**src/rtl/wash_plant_sensor.sv**
```systemverilog
// Plant/responder model for the washing-machine controller: water level, wash/spin timers,
// fill watchdog and a sticky fault monitor, all driven by the controller's actuator commands.
module wash_plant_sensor #(
    parameter int unsigned LEVEL_W     = 8,
    parameter int unsigned FULL_LEVEL  = 200,
    parameter int unsigned FILL_RATE   = 4,
    parameter int unsigned DRAIN_RATE  = 8,
    parameter int unsigned TIMER_W     = 16,
    parameter int unsigned CYCLE_TICKS = 1000,
    parameter int unsigned SPIN_TICKS  = 500,
    parameter int unsigned WDOG_TICKS  = 4096
) (
    input  logic               clk,
    input  logic               reset,
    input  logic               door_lock,
    input  logic               fill_valve_on,
    input  logic               drain_valve_on,
    input  logic               motor_on,
    output logic               filled,
    output logic               drained,
    output logic               cycle_timeout,
    output logic               spin_timeout,
    output logic [LEVEL_W-1:0] level,
    output logic [2:0]         phase,
    output logic               fault
);

    typedef enum logic [2:0] {
        StIdle     = 3'd0,
        StFilling  = 3'd1,
        StWashing  = 3'd2,
        StDraining = 3'd3,
        StSpinning = 3'd4,
        StFault    = 3'd7
    } phase_e;

    // Level arithmetic is one bit wider so the clamps see the true sum/difference.
    localparam logic [LEVEL_W:0]   FullExt   = (LEVEL_W + 1)'(FULL_LEVEL);
    localparam logic [LEVEL_W:0]   FillExt   = (LEVEL_W + 1)'(FILL_RATE);
    localparam logic [LEVEL_W:0]   DrainExt  = (LEVEL_W + 1)'(DRAIN_RATE);
    localparam logic [TIMER_W-1:0] CycleMax  = TIMER_W'(CYCLE_TICKS);
    localparam logic [TIMER_W-1:0] SpinMax   = TIMER_W'(SPIN_TICKS);
    localparam logic [TIMER_W-1:0] WdogLast  = TIMER_W'(WDOG_TICKS - 1);
    localparam logic [TIMER_W-1:0] TimerOne  = TIMER_W'(1);

    logic [LEVEL_W-1:0] level_q, level_d;
    logic [TIMER_W-1:0] cycle_q, cycle_d;
    logic [TIMER_W-1:0] spin_q, spin_d;
    logic [TIMER_W-1:0] wdog_q, wdog_d;
    logic               fault_q;
    phase_e             phase_q, phase_d;

    logic [LEVEL_W:0]   level_ext;
    logic [LEVEL_W:0]   fill_sum;
    logic [LEVEL_W:0]   fill_next;
    logic [LEVEL_W:0]   drain_next;
    logic               at_full;
    logic               at_empty;
    logic               below_full;
    logic               valve_clash;
    logic               door_violation;
    logic               wdog_hit;
    logic               fault_cond;

    always_comb begin
        level_ext  = {1'b0, level_q};
        fill_sum   = level_ext + FillExt;
        fill_next  = (fill_sum > FullExt) ? FullExt : fill_sum;
        drain_next = (level_ext > DrainExt) ? (level_ext - DrainExt) : '0;
        at_full    = (level_ext == FullExt);
        at_empty   = (level_q == '0);
        below_full = (level_ext < FullExt);
    end

    always_comb begin
        valve_clash    = fill_valve_on && drain_valve_on;
        door_violation = !door_lock && (fill_valve_on || drain_valve_on || motor_on);
        // Expiry is flagged on the clock that would make the count reach WDOG_TICKS.
        wdog_hit       = fill_valve_on && below_full && (wdog_q == WdogLast);
        fault_cond     = valve_clash || door_violation || wdog_hit;
    end

    always_comb begin
        level_d = level_q;
        case ({fill_valve_on, drain_valve_on})
            2'b10:   level_d = fill_next[LEVEL_W-1:0];
            2'b01:   level_d = drain_next[LEVEL_W-1:0];
            default: level_d = level_q;
        endcase
    end

    always_comb begin
        cycle_d = '0;
        if (motor_on) begin
            cycle_d = (cycle_q == CycleMax) ? cycle_q : cycle_q + TimerOne;
        end

        spin_d = '0;
        if (drain_valve_on && at_empty) begin
            spin_d = (spin_q == SpinMax) ? spin_q : spin_q + TimerOne;
        end

        wdog_d = '0;
        if (fill_valve_on && below_full) begin
            wdog_d = wdog_q + TimerOne;
        end
    end

    always_comb begin
        phase_d = StIdle;
        if (fill_valve_on) begin
            phase_d = StFilling;
        end else if (motor_on) begin
            phase_d = StWashing;
        end else if (drain_valve_on) begin
            phase_d = at_empty ? StSpinning : StDraining;
        end
    end

    // Once faulted, everything freezes until reset; a new fault also suppresses that clock's update.
    always_ff @(posedge clk or negedge reset) begin
        if (!reset) begin
            level_q <= '0;
            cycle_q <= '0;
            spin_q  <= '0;
            wdog_q  <= '0;
            fault_q <= 1'b0;
            phase_q <= StIdle;
        end else if (!fault_q) begin
            if (fault_cond) begin
                fault_q <= 1'b1;
                phase_q <= StFault;
            end else begin
                level_q <= level_d;
                cycle_q <= cycle_d;
                spin_q  <= spin_d;
                wdog_q  <= wdog_d;
                phase_q <= phase_d;
            end
        end
    end

    always_comb begin
        level         = level_q;
        phase         = phase_q;
        fault         = fault_q;
        filled        = at_full && !fault_q;
        drained       = at_empty && !fault_q;
        cycle_timeout = (cycle_q == CycleMax) && !fault_q;
        spin_timeout  = (spin_q == SpinMax) && !fault_q;
    end

endmodule

```
**config.mk**
```make
export PLATFORM = ihp-sg13g2
export DESIGN_NAME = wash_plant_sensor
export DESIGN_NICKNAME = d
export VERILOG_FILES = /design/src/rtl/wash_plant_sensor.sv
export SDC_FILE = /design/constraint.sdc
export NUM_CORES = 1
export LEC_CHECK = 0
export BUFFER_PORTS_ARGS = -buffer_cell sg13g2_buf_4
export CORE_MARGIN = 22
export CORE_UTILIZATION = 51
export CTS_BUF_LIST = sg13g2_buf_4 sg13g2_buf_8
export DETAILED_ROUTE_END_ITERATION = 8
export GPL_TIMING_DRIVEN = 1
export PLACE_DENSITY = 0.7
export SYNTH_ARGS = -nofsm -noshare
export SYNTH_HDL_FRONTEND = slang
export SYNTH_SLANG_ARGS = --single-unit
```
**constraint.sdc**
```tcl
create_clock -name clk -period 2.3 [get_ports clk]
set_input_delay 0.23 -clock clk [delete_from_list [all_inputs] [get_ports clk]]
set_output_delay 0.23 -clock clk [all_outputs]
set_load 0.005 [all_outputs]
```
Yosys cells after proc, flatten, opt, wreduce, memory -nomap -nowiden
Cells that the tools add are included.

Output and inout bits: 16. Register bits: 60. Word-level logic and storage cells: 60. Input port bits: 6.

Bitwise logic cells: 2. Add/subtract/negate cells: 5. Magnitude comparators: 3. Mux-type cells: 15. Reduce and logical (&&, ||, !) cells: 21. Equal/unequal tests: 8.

Operators by type and width (count): 16-bit two-way mux (5); 16-bit by 1-bit adder with 16-bit output (second input constant) (3); 16-bit by 10-bit == test with 1-bit output (second input constant) (1); 16-bit by 12-bit == test with 1-bit output (second input constant) (1); 16-bit by 9-bit == test with 1-bit output (second input constant) (1); 8-bit two-way mux (2); 8-bit case mux with 2 select lines (1); 3-bit two-way mux (5); 8-bit by 3-bit adder with 9-bit output (second input constant) (1); 9-bit by 8-bit > comparator with 1-bit output (second input constant) (1); 1-bit logical AND (9); 3-bit AND reduction (3); 8-bit == test (second input constant) (1); 8-bit by 4-bit > comparator with 1-bit output (second input constant) (1); 8-bit logical NOT (1); 8-bit less-than comparator (second input constant) (1); 8-bit by 4-bit subtractor with 8-bit output (second input constant) (1); 1-bit logical OR (4); 2-bit inequality test (second input constant) (2); 2-bit by 1-bit == test with 1-bit output (second input constant) (1); 2-bit == test (second input constant) (1); 1-bit logical NOT (2); 1-bit two-way mux (2); 1-bit NOT (2); 2 further kinds (2).

Depth between registers and ports, before layout
Gate-level depths: netlist (run 1).

Word-level depth: 7. Gate-level depth with buffers: 11. Gate-level depth less buffers: 7.

Worst setup path before layout (run 1)
Ideal clock, no wire load.

Path type: register to register. From: register wdog_q[0]. To: register wdog_q[0]. Data arrival time: 1.283 ns. Cell stages (with the launch flop): 10. Required time: 2.169 ns. Buffers on the path: 2. Clock period less this slack: 1.415 ns. Setup time: 0.131 ns. Path slack: 0.885 ns. Path through: dfrbpq_1 -> nand4_1 -> or4_1 -> nor3_2 -> nor2_2 -> inv_8 -> buf_16 -> buf_16 -> nand2_2 -> o21ai_1.

Word-level cells in the longest chain between the ends: 5. Elaborated cells on any way between the ends: 7. Classes of those cells: add/sub (1); eq/ne (1); mux (1); bitwise (1); reduce/logical (3).

RTL lines: start, declared (line 49) `logic [TIMER_W-1:0] wdog_q, wdog_d;`; start signal, assigned (line 137) `wdog_q <= wdog_d;`; parallel branches: the longest is 5 deep, another holds 16-bit by 1-bit adder with 16-bit output.

Several ways; the timed one is not identified. A chain may end at the register's enable or synchronous reset.

Worst setup path after layout (run 1)
From: register wdog_q[0]. To: register spin_q[13].

Word-level cells in the longest chain between the ends: 5.

RTL lines: 16-bit by 12-bit == test with 1-bit output (line 79) `wdog_hit = fill_valve_on && below_full && (wdog_q == WdogLast);`; 1-bit logical AND (line 79); 1-bit logical OR (line 80) `fault_cond = valve_clash || door_violation || wdog_hit;`; 1-bit NOT (no line); 3-bit AND reduction (no line); end signal, assigned (line 136) `spin_q <= spin_d;`; end, declared (line 48) `logic [TIMER_W-1:0] spin_q, spin_d;`.

No other way between the ends.

==> results of run 1 <==
where the power goes:
part | internal, µW | total, µW | switching [µW]
Combinational | 95.7 | 207 | 111
Clock | 530 | 824 | 294
Sequential | 1400 | 1440 | 44.9
kinds of logic after synthesis:
kind of cell	after synthesis	synth area share [%]
simple gates	217	32.2
compound gates	100	14.9
flops	58	44.4
buf+inv	49	7.15
xor+xnor	4	0.908
mux	1	0.284
other cells	1	0.114
metrics by stage:
step | setup slack, ns | hold slack, ns | power (µW) | util (%) | cell area, µm²
finish | 0.501 | 0.111 | 2470 | 57.5 | 7050
global route | 0.334 | 0.0896 | 2570 | 57.5 | 7050
CTS | 0.504 | 0.0924 | 2490 | 57.5 | 7050
detailed placement | 0.546 | 0.284 | 1660 | 54.0 | 6630
global placement | 0.636 | 0.276 | 1660 | 54.0 | 6630
floorplan | 0.885 | 0.264 | 1580 | - | 6400
sequential cells by signal (all words and copies together), names as in the netlist:
name / cells
phase: 3
fault: 1
spin_q: 16
wdog_q: 16
level: 6
cycle_q: 16
worst paths after layout:
check | endpoint | slack, ns | cells after the start
max | spin_q[13] | 0.50 | 9
min | cycle_q[9] | 0.11 | 3
max reg2reg | spin_q[13] | 0.50 | 9
min reg2reg | wdog_q[5] | 0.29 | 2
max in group asynchronous | cycle_q[7] | 1.63 | 3
min in group asynchronous | wdog_q[10] | 0.12 | 1
Yosys cell counts:
master | n | area (µm²)
or2_1 | 4 | 36.3
nand4_1 | 16 | 174
buf_8 | 2 | 47.2
nor2_1 | 39 | 283
dfrbpq_1 | 58 | 2840
nor2b_1 | 7 | 63.5
inv_1 | 25 | 136
a22oi_1 | 7 | 75.9
nand2_1 | 37 | 269
nand2_2 | 9 | 98.0
buf_16 | 2 | 90.7
and2_1 | 6 | 54.4
nor4_1 | 14 | 152
or3_1 | 6 | 76.2
nor3_2 | 2 | 32.7
a221oi_1 | 2 | 29.0
and4_1 | 6 | 87.1
nand2b_1 | 9 | 81.6
or4_1 | 9 | 131
mux2_1 | 1 | 18.1
nand3b_1 | 6 | 76.2
nand3_1 | 30 | 272
xnor2_1 | 4 | 58.1
a21o_1 | 6 | 76.2
a21oi_1 | 20 | 181
o21ai_1 | 65 | 590
buf_1 | 13 | 94.3
buf_2 | 3 | 27.2
nor3_1 | 11 | 99.8
inv_8 | 1 | 18.1
nor2_2 | 2 | 21.8
buf_4 | 3 | 43.5
tielo | 1 | 7.26
and3_1 | 4 | 50.8
cell type report:
class | count | area, µm² | share of cell area, %
multi-input combinational | 322 | 3090 | 43.8
sequential | 58 | 2840 | 40.3
timing repair buffer | 53 | 528 | 7.49
clock buffer | 17 | 392 | 5.56
inverter | 26 | 154 | 2.19
clock inverter | 6 | 32.7 | 0.463
tie | 2 | 14.5 | 0.206
worst max-delay path, delay by kind of cell (launching register included):
family	cells	cell delay, ns
AOI/OAI and AO/OA	2	0.18
DFF	1	0.24
buffers and inverters	3	0.45
and+or+nand+nor	4	0.81
metal layers:
metal	vias up	share of wire (%)
Metal1	1670	-
Metal2	1476	54
Metal3	87	43
Metal4	0	3.6
Metal5	-	0
==> results.sh, run 1 <==
export IMPL_nWellTaps=0
export IMPL_use_metal2_pct=17.3
export IMPL_final_common_cell="o21ai_1"
export IMPL_core_mm2=0.0123
export IMPL_synth_cell_type_count=34
export IMPL_hold_viol=0
export IMPL_cp_slowest_stage_delay_ns=0.29
export IMPL_outcome="finished with violations"
export IMPL_fmax_ghz=0.556
export IMPL_grt_start_max_net_pins=17
export IMPL_hold_start="motor_on"
export IMPL_worstPathArrival_ns=1.99
export IMPL_cts_tree="built"
export IMPL_drive_gt1_share_pct=11.0
export IMPL_cts_resized=0
export IMPL_fp_dieH_um=156
export IMPL_start_util_pct=52.2
export IMPL_drc_errors=0
export IMPL_violations="max-fanout violations"
export IMPL_routed_via_density=6.68
export IMPL_grt_pass1_wl_mm=18.2
export IMPL_critPathRequiredTime_ns=2.49
export IMPL_layout_common_cells="65 x o21ai_1, 58 x dfrbpq_1, 39 x nor2_1, 37 x nand2_1"
export IMPL_crit_type="reg -> reg"
export IMPL_min_period_over_period_pct=78.2
export IMPL_skew_ns=0.00429
export IMPL_grtUsagemetal3_pct=9.72
export IMPL_wl_mm=11.2
export IMPL_cts_root_buffer="buf_4"
export IMPL_die_area_mm2=0.0243
export IMPL_syn_inst=430
export IMPL_synth_warnings=1
export IMPL_drv_fanout=1
export IMPL_dp_cells=461
export IMPL_p_leak_uw=0.359
export IMPL_drt_initial_drc_count=208
export IMPL_final_min_clock_period_ns=1.80
export IMPL_ctsHtreeMaxLevel=4
export IMPL_port_buffers=19
export IMPL_start_kind="flip-flop"
export IMPL_cts_sinks=58
export IMPL_grt_overflow_total=0
export IMPL_io_pins=22
export IMPL_metal2Wirelength_mm=6.02
export IMPL_clk_pin_slew_worst_paths_ns=0.03
export IMPL_vias=3233
export IMPL_nets=486
export IMPL_numCtsBuffers=17
export IMPL_grt_pass1_vias=3132
export IMPL_rsz0062_at_grt="no"
export IMPL_synth_seq_cells=58
export IMPL_die_w_um=156
export IMPL_wl_metal4_um=403
export IMPL_ys_seq_area_share_pct=44.4
export IMPL_cts_hold_buf=0
export IMPL_postCtsSetupBuffers=0
export IMPL_worst_setup_path_end_kind="flip-flop"
export IMPL_fin_setup_tns_ns=0
export IMPL_finalSetupViolCount=0
export IMPL_syn_avg_cell_area_um2=14.9
export IMPL_hpwl_mm=8.26
export IMPL_crit_chain="nand4_1 -> or4_1 -> nor3_2 -> nor2_2 -> inv_8 -> buf_1 -> buf_1 -> o21ai_1 -> o21ai_1"
export IMPL_n_fill_cell=679
export IMPL_place_congestion=0.475
export IMPL_ir_drop_mv=3.59
export IMPL_drv_cap=0
export IMPL_r2r_start="wdog_q[0]"
export IMPL_postRouteAntennaNets=0
export IMPL_slew_headroom_pct=85.9
export IMPL_cpMaxStageDelayCell="or4_1"
export IMPL_wl_metal3_mm=4.75
export IMPL_first_pass_iters=4
export IMPL_fp_row_count=29
export IMPL_synth_area_mm2=0.00639
export IMPL_metal4_usage_pct=0.0382
export IMPL_diodes=0
export IMPL_wl_per_cell_um=23.1
export IMPL_hold_class="in -> reg"
export IMPL_drv_slew=0
export IMPL_pwr_density_cell_mw_per_mm2=351
export IMPL_clock_latency_ns=0.33
export IMPL_antenna_found_initial=0
export IMPL_worstPathMaxFanout=8
export IMPL_busiest_layer="Metal2"
export IMPL_track_usage_pct=6.52
export IMPL_instances_no_fill=484
export IMPL_startpoint="wdog_q[0]"
export IMPL_clock_path_buffers=2
export IMPL_worstMarginPinSlew_ns=0.353
export IMPL_syn2layout_area_growth_pct=10.3
Note: power is estimated with default switching activity, not from simulation.
==> inputs of run 2 (changes only) <==
Clock period 2.3 ns to 1.75 ns, I/O delays scaled along.
==> run 2 against run 1 <==
Net effect: the flow still finishes with violations (max-fanout violations); clock-buffer cell count stayed put; via count rose by 0.59%; largest cell class unchanged; register-to-register slack worse by 0.37 ns; sequential share of layout area decreased by 0.51 points; worst setup slack worse by 0.37 ns; clock power grew 33%; critical endpoint is now spin_q[11]; maximum frequency up 11%; wire length up 3.6%; final cell count grew 2.3%; non-clock buffer count is 11 higher; critical path type unchanged; power up 32%.
==> results.sh, run 2 (synthesis gave the netlist of run 1 again) <==
export IMPL_hpwl_mm=8.50
export IMPL_syn2layout_area_growth_pct=11.7
export IMPL_pwr_share_seq_pct=58.0
export IMPL_top_regs="cycle_q (16), spin_q (16), wdog_q (16)"
export IMPL_start_util_pct=52.2
export IMPL_wl_mm=11.6
export IMPL_final_min_clock_period_ns=1.61
export IMPL_nWellTaps=0
export IMPL_skew_ns=0.00759
export IMPL_dpl_cell_area_mm2=0.00672
export IMPL_track_usage_pct=6.91
export IMPL_finalSetupViolCount=0
export IMPL_startpoint="wdog_q[0]"
export IMPL_grt_pass1_wl_mm=19.3
export IMPL_drt_initial_drc_count=214
export IMPL_hold_class="in -> async"
export IMPL_cts_tree="built"
export IMPL_antenna_found_initial=0
export IMPL_drv_fanout=1
export IMPL_worst_setup_path_end_kind="flip-flop"
export IMPL_worstPathArrival_ns=1.82
export IMPL_grt_start_max_net_pins=17
export IMPL_crit_type="reg -> reg"
export IMPL_fp_row_count=29
export IMPL_pwr_density_cell_mw_per_mm2=457
export IMPL_clock_path_buffers=2
export IMPL_start_kind="flip-flop"
export IMPL_clock_latency_ns=0.33
export IMPL_numCtsBuffers=17
export IMPL_wl_per_cell_um=23.4
export IMPL_diodes=0
export IMPL_power_uw=3270
export IMPL_cts_hold_buf=0
export IMPL_cts_resized=0
export IMPL_worstMarginPinSlew_ns=0.325
export IMPL_core_mm2=0.0123
export IMPL_r2r_start="wdog_q[0]"
export IMPL_cts_root_buffer="buf_4"
export IMPL_fin_area_mm2=0.00714
export IMPL_p_switching_uw=603
export IMPL_vias=3252
export IMPL_drc_errors=0
export IMPL_postRouteAntennaNets=0
export IMPL_cts_sinks=58
export IMPL_ir_drop_mv=8.46
export IMPL_p_sw_share_pct=18.5
export IMPL_crit_family="simple AND/OR/NAND/NOR gates"
export IMPL_postCtsSetupBuffers=0
export IMPL_grt_overflow_total=0
export IMPL_fp_dieH_um=156
export IMPL_ctsHtreeMaxLevel=4
export IMPL_crit_top_cell="o21ai_1"
export IMPL_final_core_util_pct=58.3
export IMPL_drive_gt1_share_pct=10.3
export IMPL_crit_buf_inv=3
export IMPL_grt_pass1_vias=3239
export IMPL_violations="max-fanout violations"
export IMPL_cpMaxStageDelayCell="or4_1"
export IMPL_rsz0062_at_grt="no"
export IMPL_die_w_um=156
export IMPL_worstPathMaxFanout=8
export IMPL_cp_slowest_stage_delay_ns=0.30
export IMPL_place_congestion=0.477
export IMPL_io_pins=22
export IMPL_critPathRequiredTime_ns=1.95
export IMPL_fmax_ghz=0.619
export IMPL_layout_common_cells="65 x o21ai_1, 58 x dfrbpq_1, 44 x buf_1, 39 x nor2_1, 37 x nand2_1"
export IMPL_pwr_share_clk_pct=33.6
export IMPL_crit_chain="nand4_1 -> or4_1 -> nor3_2 -> nor2_2 -> inv_8 -> buf_8 -> buf_1 -> o21ai_1 -> o21ai_1"
export IMPL_port_buffers=19
export IMPL_first_pass_iters=4
export IMPL_nets=497
export IMPL_whs_ns=0.0308
export IMPL_routed_via_density=6.57
export IMPL_internal_power_uw=2660
export IMPL_drv_slew=0
export IMPL_fin_setup_tns_ns=0
export IMPL_power_frac_comb_pct=8.5
export IMPL_final_common_cell="o21ai_1"
export IMPL_drv_cap=0
export IMPL_slew_headroom_pct=87.0
export IMPL_outcome="finished with violations"
export IMPL_hold_viol=0
export IMPL_clk_pin_slew_worst_paths_ns=0.03
export IMPL_min_period_over_period_pct=92.3
export IMPL_p_leak_uw=0.358
export IMPL_die_area_mm2=0.0243
[run 2: cell count changes in the layout (fill, tap and decap cells not counted), sizes merged]
cell / previous run / this run
buf: 70 / 81
[run 2: layout make-up]
cell class                 instances  area, µm²
clock buffer                      17        392
clock inverter                     6       32.7
fill                             675       5120
inverter                          26        154
multi-input combinational        322       3090
sequential                        58       2840
tie                                2       14.5
timing repair buffer              64        619
[run 2: metal layers]
layer / up-vias / wire [µm] / global-route usage (%)
Metal5: - / 8 / 0
Metal4: 2 / 339 / 0
Metal3: 80 / 4930 / 10.3
Metal2: 1478 / 6300 / 18.3
Metal1: 1692 / - / -
[run 2: final timing paths]
| path | end | slack (ns) | cells after the start |
|---|---|---|---|
| worst max-delay path | spin_q[11] | 0.14 | 9 |
| worst min-delay path | wdog_q[9] | 0.03 | 1 |
| worst max register to register | spin_q[11] | 0.14 | 9 |
| worst min register to register | wdog_q[5] | 0.29 | 2 |
| max in group asynchronous | wdog_q[15] | 1.17 | 3 |
| min in group clk | cycle_q[13] | 0.05 | 3 |
[run 2: stage by stage]
stage               setup WS (ns)  std cells
floorplan                   0.335        431
finish                      0.135        495
global placement            0.223        472
global route              0.00815        495
detailed placement          0.155        472
CTS                         0.127        495
[run 2: power by group through the flow]
| stage | logic, µW | clock network [µW] | registers, µW |
|---|---|---|---|
| 2_1_floorplan | 179 | 0 | 1900 |
| 6_report | 277 | 1100 | 1890 |
| 3_5_place_dp | 278 | 0 | 1910 |
| 4_1_cts | 280 | 1120 | 1890 |
| 5_1_grt | 316 | 1170 | 1900 |
| 3_3_place_gp | 272 | 0 | 1910 |
==> inputs of run 3 (changes only) <==
Settings changed: CORE_UTILIZATION 51 to 62, PLACE_DENSITY 0.7 to 0.83.
==> run 3 against run 2 <==
Net effect: sequential power hardly changed; critical path type unchanged; wire length down 0.38%; the run still ends with max-fanout violations unresolved; critical endpoint is now cycle_q[3]; final cell count fell by 1.4%.
==> results.sh, run 3 (synthesis gave the netlist of run 1 again) <==
export IMPL_outcome="finished with violations"
export IMPL_violations="max-fanout violations"
export IMPL_p_switching_uw=604
export IMPL_core_mm2=0.00995
export IMPL_fin_setup_tns_ns=0
export IMPL_clock_path_buffers=2
export IMPL_hold_class="in -> reg"
export IMPL_p_sw_share_pct=18.5
export IMPL_cts_sinks=58
export IMPL_finalSetupViolCount=0
export IMPL_grt_pass1_wl_mm=19.1
export IMPL_pwr_share_seq_pct=58.0
export IMPL_drv_slew=0
export IMPL_top_regs="cycle_q (16), spin_q (16), wdog_q (16)"
export IMPL_syn2layout_area_growth_pct=10.9
export IMPL_nWellTaps=0
export IMPL_skew_ns=0.00983
export IMPL_drt_initial_drc_count=245
export IMPL_postRouteAntennaNets=0
export IMPL_worst_r2r_path_depth=9
export IMPL_clk_pin_slew_worst_paths_ns=0.03
export IMPL_power_frac_comb_pct=8.7
export IMPL_layout_common_cells="65 x o21ai_1, 58 x dfrbpq_1, 39 x nor2_1, 37 x nand2_1, 36 x buf_1"
export IMPL_r2r_start="wdog_q[0]"
export IMPL_fp_dieH_um=146
export IMPL_regArea_mm2=0.00284
export IMPL_fp_row_count=26
export IMPL_worstPathMaxFanout=8
export IMPL_first_pass_iters=4
export IMPL_crit_chain="nand4_1 -> or4_1 -> nor3_2 -> nor2_2 -> inv_8 -> buf_1 -> buf_1 -> nand2_1 -> nand3_1"
export IMPL_final_common_cell="o21ai_1"
export IMPL_multiInputGateArea_mm2=0.00309
export IMPL_worst_setup_path_end_kind="flip-flop"
export IMPL_drc_errors=0
export IMPL_wl_per_cell_um=23.6
export IMPL_ff2ff_setup_slack_ns=0.17
export IMPL_internal_power_uw=2660
export IMPL_drv_fanout=1
export IMPL_crit_type="reg -> reg"
export IMPL_startpoint="wdog_q[0]"
export IMPL_hold_viol=0
export IMPL_diodes=0
export IMPL_worstPathArrival_ns=1.78
export IMPL_die_w_um=146
export IMPL_vias=3311
export IMPL_io_pins=22
export IMPL_min_period_over_period_pct=90.1
export IMPL_cts_resized=0
export IMPL_grt_overflow_total=0
export IMPL_cts_tree="built"
export IMPL_cp_slowest_stage_delay_ns=0.28
export IMPL_dp_cells=465
export IMPL_fmax_ghz=0.635
export IMPL_place_congestion=0.498
export IMPL_pwr_share_clk_pct=33.4
export IMPL_start_util_pct=64.2
export IMPL_wl_mm=11.5
export IMPL_timing_rr_end="cycle_q[3]"
export IMPL_rsz0062_at_grt="no"
export IMPL_postCtsSetupBuffers=0
export IMPL_routed_via_density=6.78
export IMPL_clock_latency_ns=0.33
export IMPL_worstMarginPinSlew_ns=0.300
export IMPL_crit_top_cell="buf_1"
export IMPL_pwr_density_cell_mw_per_mm2=461
export IMPL_numCtsBuffers=17
export IMPL_die_area_mm2=0.0212
export IMPL_cts_hold_buf=0
export IMPL_nets=490
export IMPL_ctsHtreeMaxLevel=4
export IMPL_drive_gt1_share_pct=10.7
export IMPL_instances_no_fill=488
export IMPL_ir_drop_mv=4.18
export IMPL_track_usage_pct=7.71
export IMPL_setup_worst_path_end="cycle_q[3]"
export IMPL_antenna_found_initial=0
export IMPL_port_buffers=19
export IMPL_n_fill_cell=465
export IMPL_critPathRequiredTime_ns=1.96
export IMPL_final_min_clock_period_ns=1.58
export IMPL_hpwl_mm=8.56
export IMPL_grt_pass1_vias=3184
export IMPL_p_leak_uw=0.224
export IMPL_grt_start_max_net_pins=17
export IMPL_slew_headroom_pct=88.0
export IMPL_hold_start="motor_on"
export IMPL_cts_root_buffer="buf_4"
export IMPL_drv_cap=0
export IMPL_cpMaxStageDelayCell="or4_1"
export IMPL_start_kind="flip-flop"
run 3: power groups by stage:
| stage | clock network (µW) | registers (µW) | logic, µW |
|---|---|---|---|
| 2_1_floorplan | 0 | 1900 | 179 |
| 4_1_cts | 1110 | 1890 | 282 |
| 3_3_place_gp | 0 | 1910 | 267 |
| 5_1_grt | 1160 | 1900 | 316 |
| 6_report | 1090 | 1890 | 283 |
| 3_5_place_dp | 0 | 1910 | 280 |
run 3: metal layers:
layer | track usage, % | routed length, µm
Metal4 | 0.217 | 517
Metal3 | 11.2 | 4760
Metal5 | 0 | 0
Metal2 | 20.6 | 6250
run 3: cell type report:
cell class | count | share of cell area (%)
tie cells | 2 | 0.205
clock buffers | 17 | 5.53
repair buffers | 57 | 8.03
inverters | 26 | 2.17
flip-flops and latches | 58 | 40.1
clock inverters | 6 | 0.460
multi-input cells | 322 | 43.5
run 3: worst min-delay path by stage:
stage	endpoint	slack, ns	cells after the start
after floorplan	wdog_q[5]	0.26	2
after global placement	wdog_q[5]	0.28	2
after detailed placement	wdog_q[5]	0.29	2
after CTS	cycle_q[0]	0.03	3
after global routing	cycle_q[0]	0.04	3
final	cycle_q[0]	0.05	3
run 3: stage by stage:
stage	utilization [%]	instance area [µm²]	hold slack, ns	power (µW)	setup WS, ns
final	71.3	7090	0.0451	3270	0.174
after global routing	71.3	7090	0.0398	3380	0.0747
after CTS	71.3	7090	0.0312	3280	0.187
after detailed placement	67.0	6670	0.287	2190	0.198
after global placement	67.0	6670	0.275	2170	0.261
after floorplan	-	6400	0.264	2080	0.335
run 3: worst max-delay path: cells and delay by family (launching register included):
kind | cells | cell delay, ns
flops | 1 | 0.24
simple gates | 6 | 0.87
buf+inv | 3 | 0.34
